`src/rtl/bram_stream_pkg.sv`:
```
// Shared types and constants for the BRAM streaming read engine.
// The optional stall counter is enabled by defining BRAM_READER_PERF_EN.
package bram_stream_pkg;

   typedef enum logic [1:0] {
      IDLE  = 2'd0,
      RUN   = 2'd1,
      DRAIN = 2'd2
   } state_t;

   localparam int SKID_DEPTH       = 2;
   localparam int SKID_PTR_WIDTH   = 1;
   localparam int SKID_COUNT_WIDTH = 2;
   localparam int STALL_WIDTH      = 32;

   // Words already owed to the skid FIFO after this cycle's pop.
   function automatic logic [SKID_COUNT_WIDTH:0] credit_used(
      input logic [SKID_COUNT_WIDTH-1:0] fifo_count,
      input logic                        inflight,
      input logic                        pop
   );
      credit_used = {1'b0, fifo_count} + {2'b00, inflight} - {2'b00, pop};
   endfunction

endpackage

```
`src/rtl/bram_reader_skid.sv`:
```
// Two-entry pointer-based FIFO carrying {data, last} from the memory read port
// to the output stream; the head entry drives the stream directly.
module bram_reader_skid
   import bram_stream_pkg::*;
#(
   parameter int DATA_WIDTH = 16
) (
   input  logic                        clock,
   input  logic                        reset,
   input  logic                        push,
   input  logic [DATA_WIDTH-1:0]       push_data,
   input  logic                        push_last,
   input  logic                        pop,
   output logic [SKID_COUNT_WIDTH-1:0] count,
   output logic                        head_valid,
   output logic [DATA_WIDTH-1:0]       head_data,
   output logic                        head_last
);

   logic [DATA_WIDTH-1:0]       data_r [SKID_DEPTH];
   logic                        last_r [SKID_DEPTH];
   logic [SKID_PTR_WIDTH-1:0]   wr_ptr_r;
   logic [SKID_PTR_WIDTH-1:0]   rd_ptr_r;
   logic [SKID_COUNT_WIDTH-1:0] count_r;
   logic                        pop_s;

   assign pop_s = pop & (count_r != {SKID_COUNT_WIDTH{1'b0}});

   // Storage, pointers and occupancy; the producer guarantees no overflow.
   always_ff @(posedge clock) begin
      if (reset) begin
         wr_ptr_r <= {SKID_PTR_WIDTH{1'b0}};
         rd_ptr_r <= {SKID_PTR_WIDTH{1'b0}};
         count_r  <= {SKID_COUNT_WIDTH{1'b0}};
         for (int i = 0; i < SKID_DEPTH; i++) begin
            data_r[i] <= {DATA_WIDTH{1'b0}};
            last_r[i] <= 1'b0;
         end
      end else begin
         if (push) begin
            data_r[wr_ptr_r] <= push_data;
            last_r[wr_ptr_r] <= push_last;
            wr_ptr_r         <= wr_ptr_r + 1'b1;
         end
         if (pop_s) begin
            rd_ptr_r <= rd_ptr_r + 1'b1;
         end
         case ({push, pop_s})
            2'b10:   count_r <= count_r + 2'd1;
            2'b01:   count_r <= count_r - 2'd1;
            default: count_r <= count_r;
         endcase
      end
   end

   assign count      = count_r;
   assign head_valid = (count_r != {SKID_COUNT_WIDTH{1'b0}});
   assign head_data  = data_r[rd_ptr_r];
   // A stale entry must never flag last once the FIFO has emptied.
   assign head_last  = last_r[rd_ptr_r] & head_valid;

endmodule

```
`src/rtl/bram_stream_reader.sv`:
```
// Streaming read engine: issues reads to a one-cycle-latency BRAM and presents
// the words as a valid/ready stream. BRAM_READER_PERF_EN adds stall_cycles.
module bram_stream_reader
   import bram_stream_pkg::*;
#(
   parameter int DATA_WIDTH    = 16,
   parameter int ADDRESS_WIDTH = 11,
   parameter int COUNT_WIDTH   = ADDRESS_WIDTH + 1
) (
   input  logic                     clock,
   input  logic                     reset,
   input  logic                     cmd_valid,
   output logic                     cmd_ready,
   input  logic [ADDRESS_WIDTH-1:0] cmd_base,
   input  logic [COUNT_WIDTH-1:0]   cmd_count,
   output logic [ADDRESS_WIDTH-1:0] raddr,
   input  logic [DATA_WIDTH-1:0]    dout,
   output logic                     out_valid,
   input  logic                     out_ready,
   output logic [DATA_WIDTH-1:0]    out_data,
   output logic                     out_last,
   output logic                     busy
`ifdef BRAM_READER_PERF_EN
   ,
   output logic [STALL_WIDTH-1:0]   stall_cycles
`endif
);

   state_t                      state_r;
   state_t                      state_next_s;
   logic [ADDRESS_WIDTH-1:0]    addr_r;
   logic [COUNT_WIDTH-1:0]      remaining_r;
   logic                        inflight_r;
   logic                        inflight_last_r;
   logic                        cmd_ready_r;
   logic                        busy_r;

   logic                        accept_s;
   logic                        issue_s;
   logic                        final_issue_s;
   logic                        pop_s;
   logic [SKID_COUNT_WIDTH-1:0] fifo_count_s;
   logic                        head_valid_s;
   logic [DATA_WIDTH-1:0]       head_data_s;
   logic                        head_last_s;

   // Next-state, issue credit and command acceptance.
   always_comb begin
      state_next_s  = state_r;
      accept_s      = 1'b0;
      issue_s       = 1'b0;
      final_issue_s = 1'b0;
      pop_s         = head_valid_s & out_ready;
      case (state_r)
         IDLE: begin
            accept_s = cmd_valid;
            if (cmd_valid && (cmd_count != {COUNT_WIDTH{1'b0}})) begin
               state_next_s = RUN;
            end else begin
               state_next_s = IDLE;
            end
         end
         RUN: begin
            // At most two words may be buffered or on their way out of the memory.
            if (credit_used(fifo_count_s, inflight_r, pop_s) < 3'd2) begin
               issue_s       = 1'b1;
               final_issue_s = (remaining_r == COUNT_WIDTH'(1));
               if (final_issue_s) begin
                  state_next_s = DRAIN;
               end else begin
                  state_next_s = RUN;
               end
            end else begin
               state_next_s = RUN;
            end
         end
         DRAIN: begin
            if (pop_s && head_last_s) begin
               state_next_s = IDLE;
            end else begin
               state_next_s = DRAIN;
            end
         end
         default: begin
            state_next_s = IDLE;
         end
      endcase
   end

   // State, address/remaining counters and the read-in-flight marker.
   always_ff @(posedge clock) begin
      if (reset) begin
         state_r         <= IDLE;
         addr_r          <= {ADDRESS_WIDTH{1'b0}};
         remaining_r     <= {COUNT_WIDTH{1'b0}};
         inflight_r      <= 1'b0;
         inflight_last_r <= 1'b0;
         cmd_ready_r     <= 1'b1;
         busy_r          <= 1'b0;
      end else begin
         state_r         <= state_next_s;
         cmd_ready_r     <= (state_next_s == IDLE);
         busy_r          <= (state_next_s != IDLE);
         inflight_r      <= issue_s;
         inflight_last_r <= final_issue_s;
         if (accept_s) begin
            addr_r      <= cmd_base;
            remaining_r <= cmd_count;
         end else if (issue_s) begin
            addr_r      <= addr_r + 1'b1;
            remaining_r <= remaining_r - COUNT_WIDTH'(1);
         end
      end
   end

   bram_reader_skid #(
      .DATA_WIDTH (DATA_WIDTH)
   ) u_skid (
      .clock      (clock),
      .reset      (reset),
      .push       (inflight_r),
      .push_data  (dout),
      .push_last  (inflight_last_r),
      .pop        (pop_s),
      .count      (fifo_count_s),
      .head_valid (head_valid_s),
      .head_data  (head_data_s),
      .head_last  (head_last_s)
   );

`ifdef BRAM_READER_PERF_EN
   logic [STALL_WIDTH-1:0] stall_r;

   // Saturating count of cycles where the consumer holds off a valid word.
   always_ff @(posedge clock) begin
      if (reset) begin
         stall_r <= {STALL_WIDTH{1'b0}};
      end else if (accept_s) begin
         stall_r <= {STALL_WIDTH{1'b0}};
      end else if (head_valid_s && !out_ready && (stall_r != {STALL_WIDTH{1'b1}})) begin
         stall_r <= stall_r + 32'd1;
      end
   end

   assign stall_cycles = stall_r;
`endif

   assign raddr     = addr_r;
   assign cmd_ready = cmd_ready_r;
   assign busy      = busy_r;
   assign out_valid = head_valid_s;
   assign out_data  = head_data_s;
   assign out_last  = head_last_s;

endmodule

```
`config.mk`:
```
export PLATFORM = ihp-sg13g2
export DESIGN_NAME = bram_stream_reader
export DESIGN_NICKNAME = d
export VERILOG_FILES = /design/src/rtl/bram_stream_pkg.sv /design/src/rtl/bram_reader_skid.sv /design/src/rtl/bram_stream_reader.sv
export SDC_FILE = /design/constraint.sdc
export NUM_CORES = 1
export LEC_CHECK = 0
export BUFFER_PORTS_ARGS = -buffer_cell sg13g2_buf_2
export CORE_MARGIN = 20
export CORE_UTILIZATION = 51
export CTS_BUF_LIST = sg13g2_buf_2 sg13g2_buf_4 sg13g2_buf_8
export DETAILED_ROUTE_END_ITERATION = 12
export PLACE_DENSITY_LB_ADDON = 0.25
export SKIP_CTS_REPAIR_TIMING = 1
export SLEW_MARGIN = 15
export SYNTH_ARGS = -nofsm -noshare
export SYNTH_HDL_FRONTEND = slang
export SYNTH_SLANG_ARGS = --single-unit
```
`constraint.sdc`:
```
create_clock -name clock -period 1 [get_ports clock]
set_input_delay 0 -clock clock [delete_from_list [all_inputs] [get_ports clock]]
set_output_delay 0 -clock clock [all_outputs]
set_load 0.05 [all_outputs]
```
### Yosys cells after proc, flatten, opt, wreduce, memory -nomap -nowiden

Memory sizes are Yosys's and may differ from the RTL's. A register that Yosys moved wholly into a read port is not among the register bits.
Cells that the tools add are included.

| storage, ports and cells | value |
|---|---|
| register bits after elaboration | 33 |
| word-level logic and storage cells | 71 |
| memories kept | 2 |
| RAM bits | 34 |
| output and inout port bits | 31 |

Memories:

| memory | words | bits a word | rd ports | clocked after memory_dff | wr ports | line | RTL |
|---|---|---|---|---|---|---|---|
| u_skid.data_r | 2 | 16 | 1 | 1 | 2 | bram_reader_skid.sv:20 | `logic [DATA_WIDTH-1:0] data_r [SKID_DEPTH];` |
| u_skid.last_r | 2 | 1 | 1 | 1 | 2 | bram_reader_skid.sv:21 | `logic last_r [SKID_DEPTH];` |

| operators by class | value |
|---|---|
| equal/unequal tests | 5 |
| add/sub/neg operators | 8 |
| reduce and logical (&&, ||, !) cells | 12 |
| multiplexer cells | 28 |
| magnitude comparators | 1 |
| bitwise logic cells | 5 |

Operators by type and width:

| cell | number |
|---|---|
| 12-bit 2-to-1 mux | 2 |
| 11-bit 2-to-1 mux | 2 |
| 1-bit 2-to-1 mux | 18 |
| 16-bit 2-to-1 mux | 1 |
| 16-bit OR reduction | 1 |
| 12-bit by 1-bit equality test with 1-bit output (second input constant) | 1 |
| 12-bit nonzero test | 1 |
| 12-bit by 1-bit subtractor with 12-bit output (second input constant) | 1 |
| 11-bit by 1-bit adder with 11-bit output (second input constant) | 1 |
| 2-bit nonzero test | 4 |
| 2-bit 2-to-1 mux | 3 |
| 2-bit one-hot mux with 3 select lines | 1 |
| 2-bit by 1-bit equality test with 1-bit output (second input constant) | 2 |
| 2-bit equality test (second input constant) | 2 |
| 2-bit logical NOT | 2 |
| 2-bit one-hot mux with 2 select lines | 1 |
| 2-bit by 1-bit adder with 3-bit output | 1 |
| 1-bit bitwise AND | 3 |
| 3-bit by 2-bit less-than comparator with 1-bit output (second input constant) | 1 |
| 3-bit OR reduction | 1 |
| 3-bit by 1-bit subtractor with 3-bit output | 1 |
| 1-bit adder (second input constant) | 2 |
| 2-bit by 1-bit adder with 2-bit output (second input constant) | 1 |
| 1-bit logical AND | 2 |
| 3 further kinds | 4 |

### Longest topological paths before layout

Gate-level depths: netlist (run 1).

| logic depth | value |
|---|---|
| depth in word-level cells | 8 |
| depth in mapped cells | 6 |
| gate-level depth less buffers | 5 |

### Modules after synthesis

A second synthesis (run 1) with hierarchy kept.

| unflattened totals | value |
|---|---|
| cells, all modules | 409 |
| area total of the unflattened synthesis | 6,736.3 um^2 |

Modules (own cells, without submodules):

| module | cells each | times used | seq. area each (um^2) | area an instance (um^2) |
|---|---|---|---|---|
| bram_reader_skid | 195 | 1 | 1,910.6 | 3,512.7 |
| bram_stream_reader | 214 | 1 | 1,420.7 | 3,223.7 |

### Worst setup path before layout (run 1)

Ideal clock, no wire load.

| timing path | value |
|---|---|
| path type | reg-to-reg |
| start point | register addr_r[0] (netlist: raddr[0]) |
| end point | register addr_r[5] (netlist: raddr[5]) |
| arrival time | 983 ps |
| buffers on the path | 0 |
| setup time | 138 ps |
| stages on the path, launching flop included | 5 |
| setup slack | -121 ps |
| cell sequence | dfrbpq_1 -> and3_1 -> and4_1 -> nand3_1 -> a221oi_1 |

| on the way | value |
|---|---|
| cells in the longest elaborated chain, start to end | 3 |

Ends and longest elaborated chain:

| item | line | RTL |
|---|---|---|
| start, declared | bram_stream_reader.sv:31 | `logic [ADDRESS_WIDTH-1:0] addr_r;` |
| start signal, assigned | bram_stream_reader.sv:94 | `addr_r <= {ADDRESS_WIDTH{1'b0}};` |
| start signal, assigned | bram_stream_reader.sv:107 | `addr_r <= cmd_base;` |
| start signal, assigned | bram_stream_reader.sv:110 | `addr_r <= addr_r + 1'b1;` |
| 11-bit by 1-bit adder with 11-bit output | bram_stream_reader.sv:110 |  |
| 11-bit 2-to-1 mux | bram_stream_reader.sv:109 | `end else if (issue_s) begin` |
| 11-bit 2-to-1 mux | bram_stream_reader.sv:106 | `if (accept_s) begin` |

Every way passes these cells. The select of a mux whose other input is x is not followed.
A chain may end at the register's enable or synchronous reset.

### Worst setup path in the final report (run 1)

| timing path | value |
|---|---|
| start point | register inflight_r |
| end point | register addr_r[5] (netlist: raddr[5]) |

| on the way | value |
|---|---|
| cells in the longest elaborated chain, start to end | 6 |

Ends and longest elaborated chain:

| item | line | RTL |
|---|---|---|
| start, declared | bram_stream_reader.sv:33 | `logic inflight_r;` |
| start signal, assigned | bram_stream_reader.sv:104 | `inflight_r <= issue_s;` |
| 2-bit by 1-bit adder with 3-bit output | bram_stream_pkg.sv:22 | `credit_used = {1'b0, fifo_count} + {2'b00, inflight} - {2'b00, pop};` |
| 3-bit by 1-bit subtractor with 3-bit output | bram_stream_pkg.sv:22 |  |
| 3-bit by 2-bit less-than comparator with 1-bit output | bram_stream_reader.sv:65 | `if (credit_used(fifo_count_s, inflight_r, pop_s) < 3'd2) begin` |
| 1-bit 2-to-1 mux | bram_stream_reader.sv:65 |  |
| 1-bit 2-to-1 mux | bram_stream_reader.sv:54 | `case (state_r)` |
| 2-bit nonzero test (no line) | -- |  |

Every way passes these cells.

==> metrics, run 1 <==
Yosys top cell area share 0.520; Final Setup Violations 33; final WL 15.7 mm; share of layout cells above drive strength 1 0.263; vias in the first global route 3,486; final net count 691; Detailed Route Iter0 Violations 199; Crit Reg-Reg Startpoint inflight_r; Commonest cells post-synth 68 x dfrbpq_1, 35 x mux2_1, 26 x a22oi_1, 26 x inv_1, 22 x a21oi_1; num rows 28; synth top area cells dfrbpq_1 52%, mux2_1 9.9%, a22oi_1 4.4%, a21oi_1 3.1%, o21ai_1 2.8%; top-count cell post-synth dfrbpq_1; Starting Density 0.541; CTS clk-pin slew, worst paths 30 ps; worst slew pin tran 244 ps; DRC violations left 0; die area approximately 23,000 um^2; max frequency roughly 0.9 GHz; input/output buffers 73; number of hold violations in the final report 0; CP startpoint kind flop; Yosys top cell by area dfrbpq_1; Area Growth Syn to Fin 54.2%; hold path depth 4; remaining global-route overflow 0; Worst EP required approximately 1200 ps; crit-path cells nor2b_2 > o21ai_1 > and4_2 > nand3_1 > a221oi_1; crit-path leading delay family simple AND/OR/NAND/NOR gates; Worst Setup Path Type flop to flop; HP Start reset; register area ~3400 um^2; Syn Std Cell Area around 6400 um^2; initial antenna violation count 0; Setup WS pre-CTS -130 ps; root buf cell buf_4; cells after synthesis around 360; clock latency on the worst-skew pair approximately 330 ps; failing checks fanout limit, setup timing; Max rail drop VDD about 11,000 uV; Crit Path Max Fanout 4; number of top-level pins 74; RSZ-0062 raised after global routing yes; max_cap viols 0; area of the multi-input gates 2830 um^2; Main synth FF type dfrbpq_1; Worst path max stage delay 260 ps; number of antenna diodes 0; DP Wirelength 10.8 mm; pin count of the biggest net entering global routing 17; DR vias/cell between 5 and 6; clk sinks 68; max-fanout violation count 1; GRT Total Usage 0.0809; H-tree levels 4; ANT nets after route 0; worst flop-to-flop path endpoint raddr[5]; core area about 12,000 um^2; register area share after synthesis 0.520; Worst Hold Class input pin to flop; Setup crit end kind flop; RePlAce Congestion around 0.54; outcome finished, violations left; maximum root-to-sink buffer count 2; fin. max-slew vios 0; global-route wire length before repair approximately 22 mm; DR vias around 3,600; Pleak between 200 and 250 nW; min Tclk post-route approximately 1100 ps; r2r worst-path depth 5; crit path DAT 1320 ps; flops & latches, synth approximately 70; Worst Hold End raddr[4]; PD cells about 760 nW/um^2; fin crit share 1.13; Buf+Inv Stages, Crit Path 0; CTS tree built; unique cell type count in the Yosys netlist 33; cts bufs inserted 17; Yosys warning count 1; fillcell total 422; Avg WL per Cell roughly 24 um; DRT Pass-1 Iters 4; Die Ht ~150 um; final setup TNS -1800 ps; Rel. slew slack 0.903; Tap Cells 0; Final Worst Setup Slack -131 ps; Die X roughly 150 um; syn_area_per_cell 18.0 um^2; slowest stage cell, crit path and4_2; internal reg-to-reg setup slack -130 ps; Fin Clk Skew 5.25 ps
## cell type report
type,count,area share
clock inverters,12,0.00661
clock buffers,20,0.0424
flip-flops and latches,68,0.341
repair buffers,225,0.257
tie cells,68,0.0500
inverters,28,0.0162
multi-input cells,240,0.287
## logic make-up (layout without fill, tap and decap cells)
family | after synthesis | in the layout | synth area share
muxes | 35 | 35 | 0.0992
and+or+nand+nor | 118 | 118 | 0.182
xor gates and xnor gates | 9 | 9 | 0.0204
AOI/OAI and AO/OA | 78 | 78 | 0.126
DFF | 68 | 68 | 0.520
buffers and inverters | 47 | 285 | 0.0510
other | 1 | 68 | 0.00113
## flip-flops by register name, summed over array words and instances (netlist names), named ones only
signal	cells
u_skid.data_r	32
remaining_r	12
raddr	11
state_r	2
u_skid.count	2
u_skid.last_r	2
busy	1
cmd_ready	1
inflight_last_r	1
inflight_r	1
u_skid.rd_ptr_r	1
u_skid.wr_ptr_r	1
## report_power, final
group	switching (mW)	internal (mW)	total, mW
Combinational	0.718	0.635	1.35
Clock	0.827	1.30	2.12
Sequential	0.0892	3.95	4.03
Total	1.63	5.88	7.51
## metal layers
layer   vias up  wire, um  share of wire  track usage
Metal1     1871         -              -            -
Metal2     1636      8610           0.55        0.204
Metal3      106      6480           0.41        0.128
Metal4        0       580          0.037            0
Metal5        -         0              0            0
## how the worst max path moves through the flow
stage	start	end	slack [ps]	depth (start not counted)
floorplan	inflight_r	raddr[5]	-20	6
global placement	remaining_r[4]	remaining_r[10]	-70	6
detailed placement	remaining_r[4]	remaining_r[10]	-130	6
CTS	flop	out_data[3]	-160	3
global route	inflight_r	raddr[5]	-210	5
finish	inflight_r	raddr[5]	-130	5
## per-stage QoR
stage | total power [mW] | std cells | instance area, um^2 | util | hold WS, ps
after floorplan | 4.70 | 423 | 6920 | - | 111
after global placement | 5.12 | 564 | 8120 | 0.686 | 181
after detailed placement | 5.15 | 564 | 8120 | 0.686 | 187
after CTS | 7.26 | 596 | 8600 | 0.727 | -159
after global routing | 7.76 | 661 | 9880 | 0.834 | 51.1
final | 7.51 | 661 | 9880 | 0.834 | 34.4
## worst reg2reg max path: stages, from the launching register on
cell,delay [ps]
dfrbpq_2,200
nor2b_2,90
o21ai_1,190
and4_2,260
nand3_1,120
a221oi_1,140
## cell usage in the layout, fill, tap and decap left out, types with 20 or more instances in the layout
| cell type | instances |
|---|---|
| dlygate4sd3_1 | 42 |
| a21oi_1 | 21 |
| o21ai_1 | 20 |
| buf_8 | 31 |
| buf_4 | 21 |
| dfrbpq_1 | 49 |
| a22oi_1 | 26 |
| inv_1 | 38 |
| mux2_1 | 35 |
| buf_1 | 74 |
| tiehi | 68 |
| buf_2 | 77 |
Note: power is estimated with default switching activity, not from simulation.
==> run 2: changes to the inputs <==
--- a/config.mk
+++ b/config.mk
@@ -6,10 +6,10 @@
 export NUM_CORES = 1
 export LEC_CHECK = 0
 export BUFFER_PORTS_ARGS = -buffer_cell sg13g2_buf_2
-export CORE_MARGIN = 20
 export CORE_UTILIZATION = 51
 export CTS_BUF_LIST = sg13g2_buf_2 sg13g2_buf_4 sg13g2_buf_8
 export DETAILED_ROUTE_END_ITERATION = 12
+export MAX_ROUTING_LAYER = Metal4
 export PLACE_DENSITY_LB_ADDON = 0.25
 export SKIP_CTS_REPAIR_TIMING = 1
 export SLEW_MARGIN = 15
==> metrics, run 2 (same netlist as run 1, synthesis figures left out) <==
number of top-level pins 74; RSZ-0062 raised after global routing yes; Tap Cells 0; number of hold violations in the final report 0; input/output buffers 73; ANT nets after route 0; Largest Register u_skid.data_r; Pleak 238 nW; area of the multi-input gates between 2000 and 3000 um^2; fillcell total between 400 and 500; RePlAce Congestion roughly 0.67; Worst EP required around 1200 ps; initial antenna violation count 0; CTS tree built; clock latency on the worst-skew pair about 340 ps; Area Growth Syn to Fin 52.6%; final WL 15.3 mm; dpl cell area 8160 um^2; H-tree levels 4; clk sinks between 60 and 70; fin crit share 1.11; fin. max-slew vios 0; Die Ht 147 um; DRT Pass-1 Iters 5; CTS clk-pin slew, worst paths approximately 30 ps; commonest cells after routing, fill and taps aside 78 x buf_1, 74 x buf_2, 68 x tiehi; crit path DAT approximately 1300 ps; Setup crit end kind flop; Worst Setup Path Type flop to flop; DRC violations left 0; vias in the first global route between 3,000 and 4,000; CP startpoint kind flop; final setup TNS -1470 ps; Worst Hold Class input pin to flop; root buf cell buf_4; PD cells about 770 nW/um^2; design area roughly 10000 um^2; DR vias 3,579; cts bufs inserted 17; Starting Density 0.525; register area 3370 um^2; DP Wirelength 10.6 mm; die area 21,600 um^2; Crit Path Max Fanout 8; max frequency roughly 0.9 GHz; min Tclk post-route between 1000 and 1500 ps; Largest register FFs 32; DR vias/cell ~5.4; final net count between 600 and 700; GRT Total Usage 0.121; hold slack around 13 ps; share of layout cells above drive strength 1 0.251; Final Worst Setup Slack -115 ps; Rel. slew slack 0.901; worst slew pin tran about 250 ps; global-route wire length before repair about 21 mm; Final Setup Violations 26; failing checks fanout limit, setup timing; remaining global-route overflow 0; Die X 147 um; Avg WL per Cell about 23 um; outcome finished, violations left; num rows 29; pin count of the biggest net entering global routing 17; maximum root-to-sink buffer count 2; Max rail drop VDD between 10,000 and 15,000 uV; Detailed Route Iter0 Violations around 280; core area roughly 12,000 um^2; commonest non-fill, non-tap cell in the layout buf_1; Total Power ~7.5 mW; max_cap viols 0; max-fanout violation count 1; Fin Clk Skew 8.47 ps; number of antenna diodes 0
==> run 2: changes by cell type in the layout (fill, tap and decap cells not counted), sizes merged <==
cell         before  now
dlygate4sd3      42   43
buf             203  199
==> run 2: path summary, 6_finish.rpt <==
check | start | endpoint | slack (ps) | cells after the start
max | inflight_r | remaining_r[9] | -110 | 8
min | reset | remaining_r[2] | 10 | 3
max reg2reg | inflight_r | remaining_r[9] | -110 | 8
min reg2reg | inflight_last_r | u_skid.last_r[0] | 310 | 2
==> run 2: critical path, stage by stage (launching register included) <==
cell and delay (ps):
dfrbpq_2 200, buf_8 80, nand2b_1 50, a21oi_2 90
nor3_2 170, buf_8 140, buf_8 70, a22oi_1 80
a21oi_1 100
==> run 2: layer usage <==
layer / wire [um] / part of all wire / track usage
Metal5: 0 / 0 / -
Metal4: 567 / 0.037 / 0.000855
Metal3: 6000 / 0.39 / 0.131
Metal2: 8780 / 0.57 / 0.228
==> run 2: power by group <==
part | total (mW) | internal [mW] | switching, mW
Sequential | 4.03 | 3.95 | 0.0847
Combinational | 1.36 | 0.634 | 0.723
Clock | 2.10 | 1.28 | 0.825
Total | 7.49 | 5.86 | 1.63
==> run 2: final cells by class <==
class	count	area share
multi-input combinational	240	0.287
clock buffer	19	0.0420
sequential	68	0.345
inverter	28	0.0165
tie	68	0.0505
timing repair buffer	223	0.252
clock inverter	12	0.00669
==> run 2: metrics by stage <==
stage | setup WS (ps) | util | cells
3_3_place_gp | -63.2 | 0.669 | 571
3_5_place_dp | -95.0 | 0.669 | 571
6_report | -115 | 0.800 | 658
2_1_floorplan | -23.6 | - | 423
5_1_grt | -174 | 0.800 | 658
4_1_cts | -122 | 0.707 | 602
==> run 3: changes to the inputs <==
--- a/config.mk
+++ b/config.mk
@@ -16,3 +16,4 @@
 export SYNTH_ARGS = -nofsm -noshare
 export SYNTH_HDL_FRONTEND = slang
 export SYNTH_SLANG_ARGS = --single-unit
+export TNS_END_PERCENT = 1
==> metrics, run 3 (same netlist as run 1, synthesis figures left out) <==
outcome finished, violations left; failing checks fanout limit, setup timing; PD cells 774 nW/um^2; Total Power between 7 and 8 mW; global-route wire length before repair between 20 and 25 mm; max_cap viols 0; busiest grt layer Metal2; Final Core Density 0.779; share of layout cells above drive strength 1 0.238; CTS tree built; dpl cell area 8110 um^2; Worst Hold Class input pin to flop; Setup crit end kind flop; Starting Density 0.525; Die X ~150 um; fin. max-slew vios 0; ANT nets after route 0; GRT Total Usage 0.116; slowest stage cell, crit path dfrbpq_2; Fin Clk Skew approximately 2.8 ps; Max rail drop VDD approximately 14,000 uV; final WL 14.3 mm; root buf cell buf_4; commonest cells after routing, fill and taps aside 80 x buf_2, 68 x tiehi, 60 x buf_1; Detailed Route Iter0 Violations ~240; die area around 22,000 um^2; Buf+Inv Stages, Crit Path 3; Worst path max stage delay between 150 and 200 ps; vias in the first global route about 3,400; Tap Cells 0; number of antenna diodes 0; Rel. slew slack 0.897; most used cell, CP buf_2; remaining global-route overflow 0; Worst EP required ~1200 ps; num rows 29; Metal4 usage 0; core area roughly 12,000 um^2; clock latency on the worst-skew pair 330 ps; cts bufs inserted 17; Metal2 usage 0.223; initial antenna violation count 0; DR vias/cell about 5.6; global routing Metal3 resource utilization 0.122; crit-path leading delay family buffers and inverters; max frequency ~0.88 GHz; maximum root-to-sink buffer count 2; Final Worst Setup Slack -136 ps; commonest non-fill, non-tap cell in the layout buf_2; Final Setup Violations 25; DRC violations left 0; Largest register FFs 32; RePlAce Congestion 0.642; worst slew pin tran between 200 and 300 ps; crit-path cells buf_2 > inv_2 > a21oi_2 > nor3_2 > buf_2 > nand3_1 > a221oi_1; Die Ht 147 um; RSZ-0062 raised after global routing yes; DR vias 3,552; design area around 9500 um^2; DRT Pass-1 Iters 4; crit path DAT between 1000 and 1500 ps; Worst Setup Path Type flop to flop; min Tclk post-route about 1100 ps; CP startpoint kind flop; Largest Register u_skid.data_r; Avg WL per Cell approximately 22 um; pin count of the biggest net entering global routing 17; H-tree levels 4; final net count between 600 and 700; Crit Path Max Fanout 5; fin crit share 1.14; input/output buffers between 70 and 80; number of hold violations in the final report 0; clk sinks ~70; max-fanout violation count 1; number of top-level pins 74; CTS clk-pin slew, worst paths 30 ps; Area Growth Syn to Fin 48.4%; DP Wirelength 10.2 mm; Pleak between 200 and 250 nW
## run 3: cell types whose count changed in the layout (fill, tap and decap cells not counted), sizes merged
cell / change
buf: -18
dlygate4sd3: -2
## run 3: layer usage
layer | wire length, um | up-vias
Metal1 | - | 1826
Metal2 | 8130 | 1603
Metal3 | 5610 | 123
Metal4 | 580 | 0
Metal5 | 0 | -
## run 3: worst paths after layout
| path | cells past startpoint | slack, ps | from | endpoint |
|---|---|---|---|---|
| setup / recovery | 7 | -140 | inflight_r | raddr[2] |
| hold / removal | 5 | 30 | out_ready | flop |
| setup reg to reg | 7 | -140 | inflight_r | raddr[2] |
| hold reg to reg | 2 | 310 | inflight_last_r | u_skid.last_r[0] |
## run 3: area by class of cell
| cell class | instances | area [um^2] |
|---|---|---|
| multi-input cells | 240 | 2810 |
| inverters | 28 | 156 |
| tie cells | 68 | 494 |
| clock buffers | 20 | 419 |
| fillers | 488 | 2700 |
| repair buffers | 202 | 2210 |
| clock inverters | 12 | 65.3 |
| flip-flops and latches | 68 | 3350 |
## run 3: report_power, final
| part | internal (mW) | total (mW) | switching [mW] |
|---|---|---|---|
| clock | 1.30 | 2.09 | 0.790 |
| sequential | 3.94 | 4.02 | 0.0802 |
| combinational | 0.563 | 1.25 | 0.690 |
| total | 5.80 | 7.36 | 1.56 |
## run 3: worst min-delay path, stage by stage
cell     delay [ps]
buf_2            70
buf_1            70
nand2_1          40
xor2_1          100
nor2_1           40
## run 3: stage by stage
stage	cells	hold slack (ps)	setup TNS [ps]	worst slack [ps]
2_1_floorplan	423	111	-328	-38.5
6_report	638	29.9	-1860	-136
4_1_cts	594	-167	-5050	-187
3_3_place_gp	562	183	-1650	-94.6
5_1_grt	638	13.3	-5120	-214
3_5_place_dp	562	186	-2460	-172
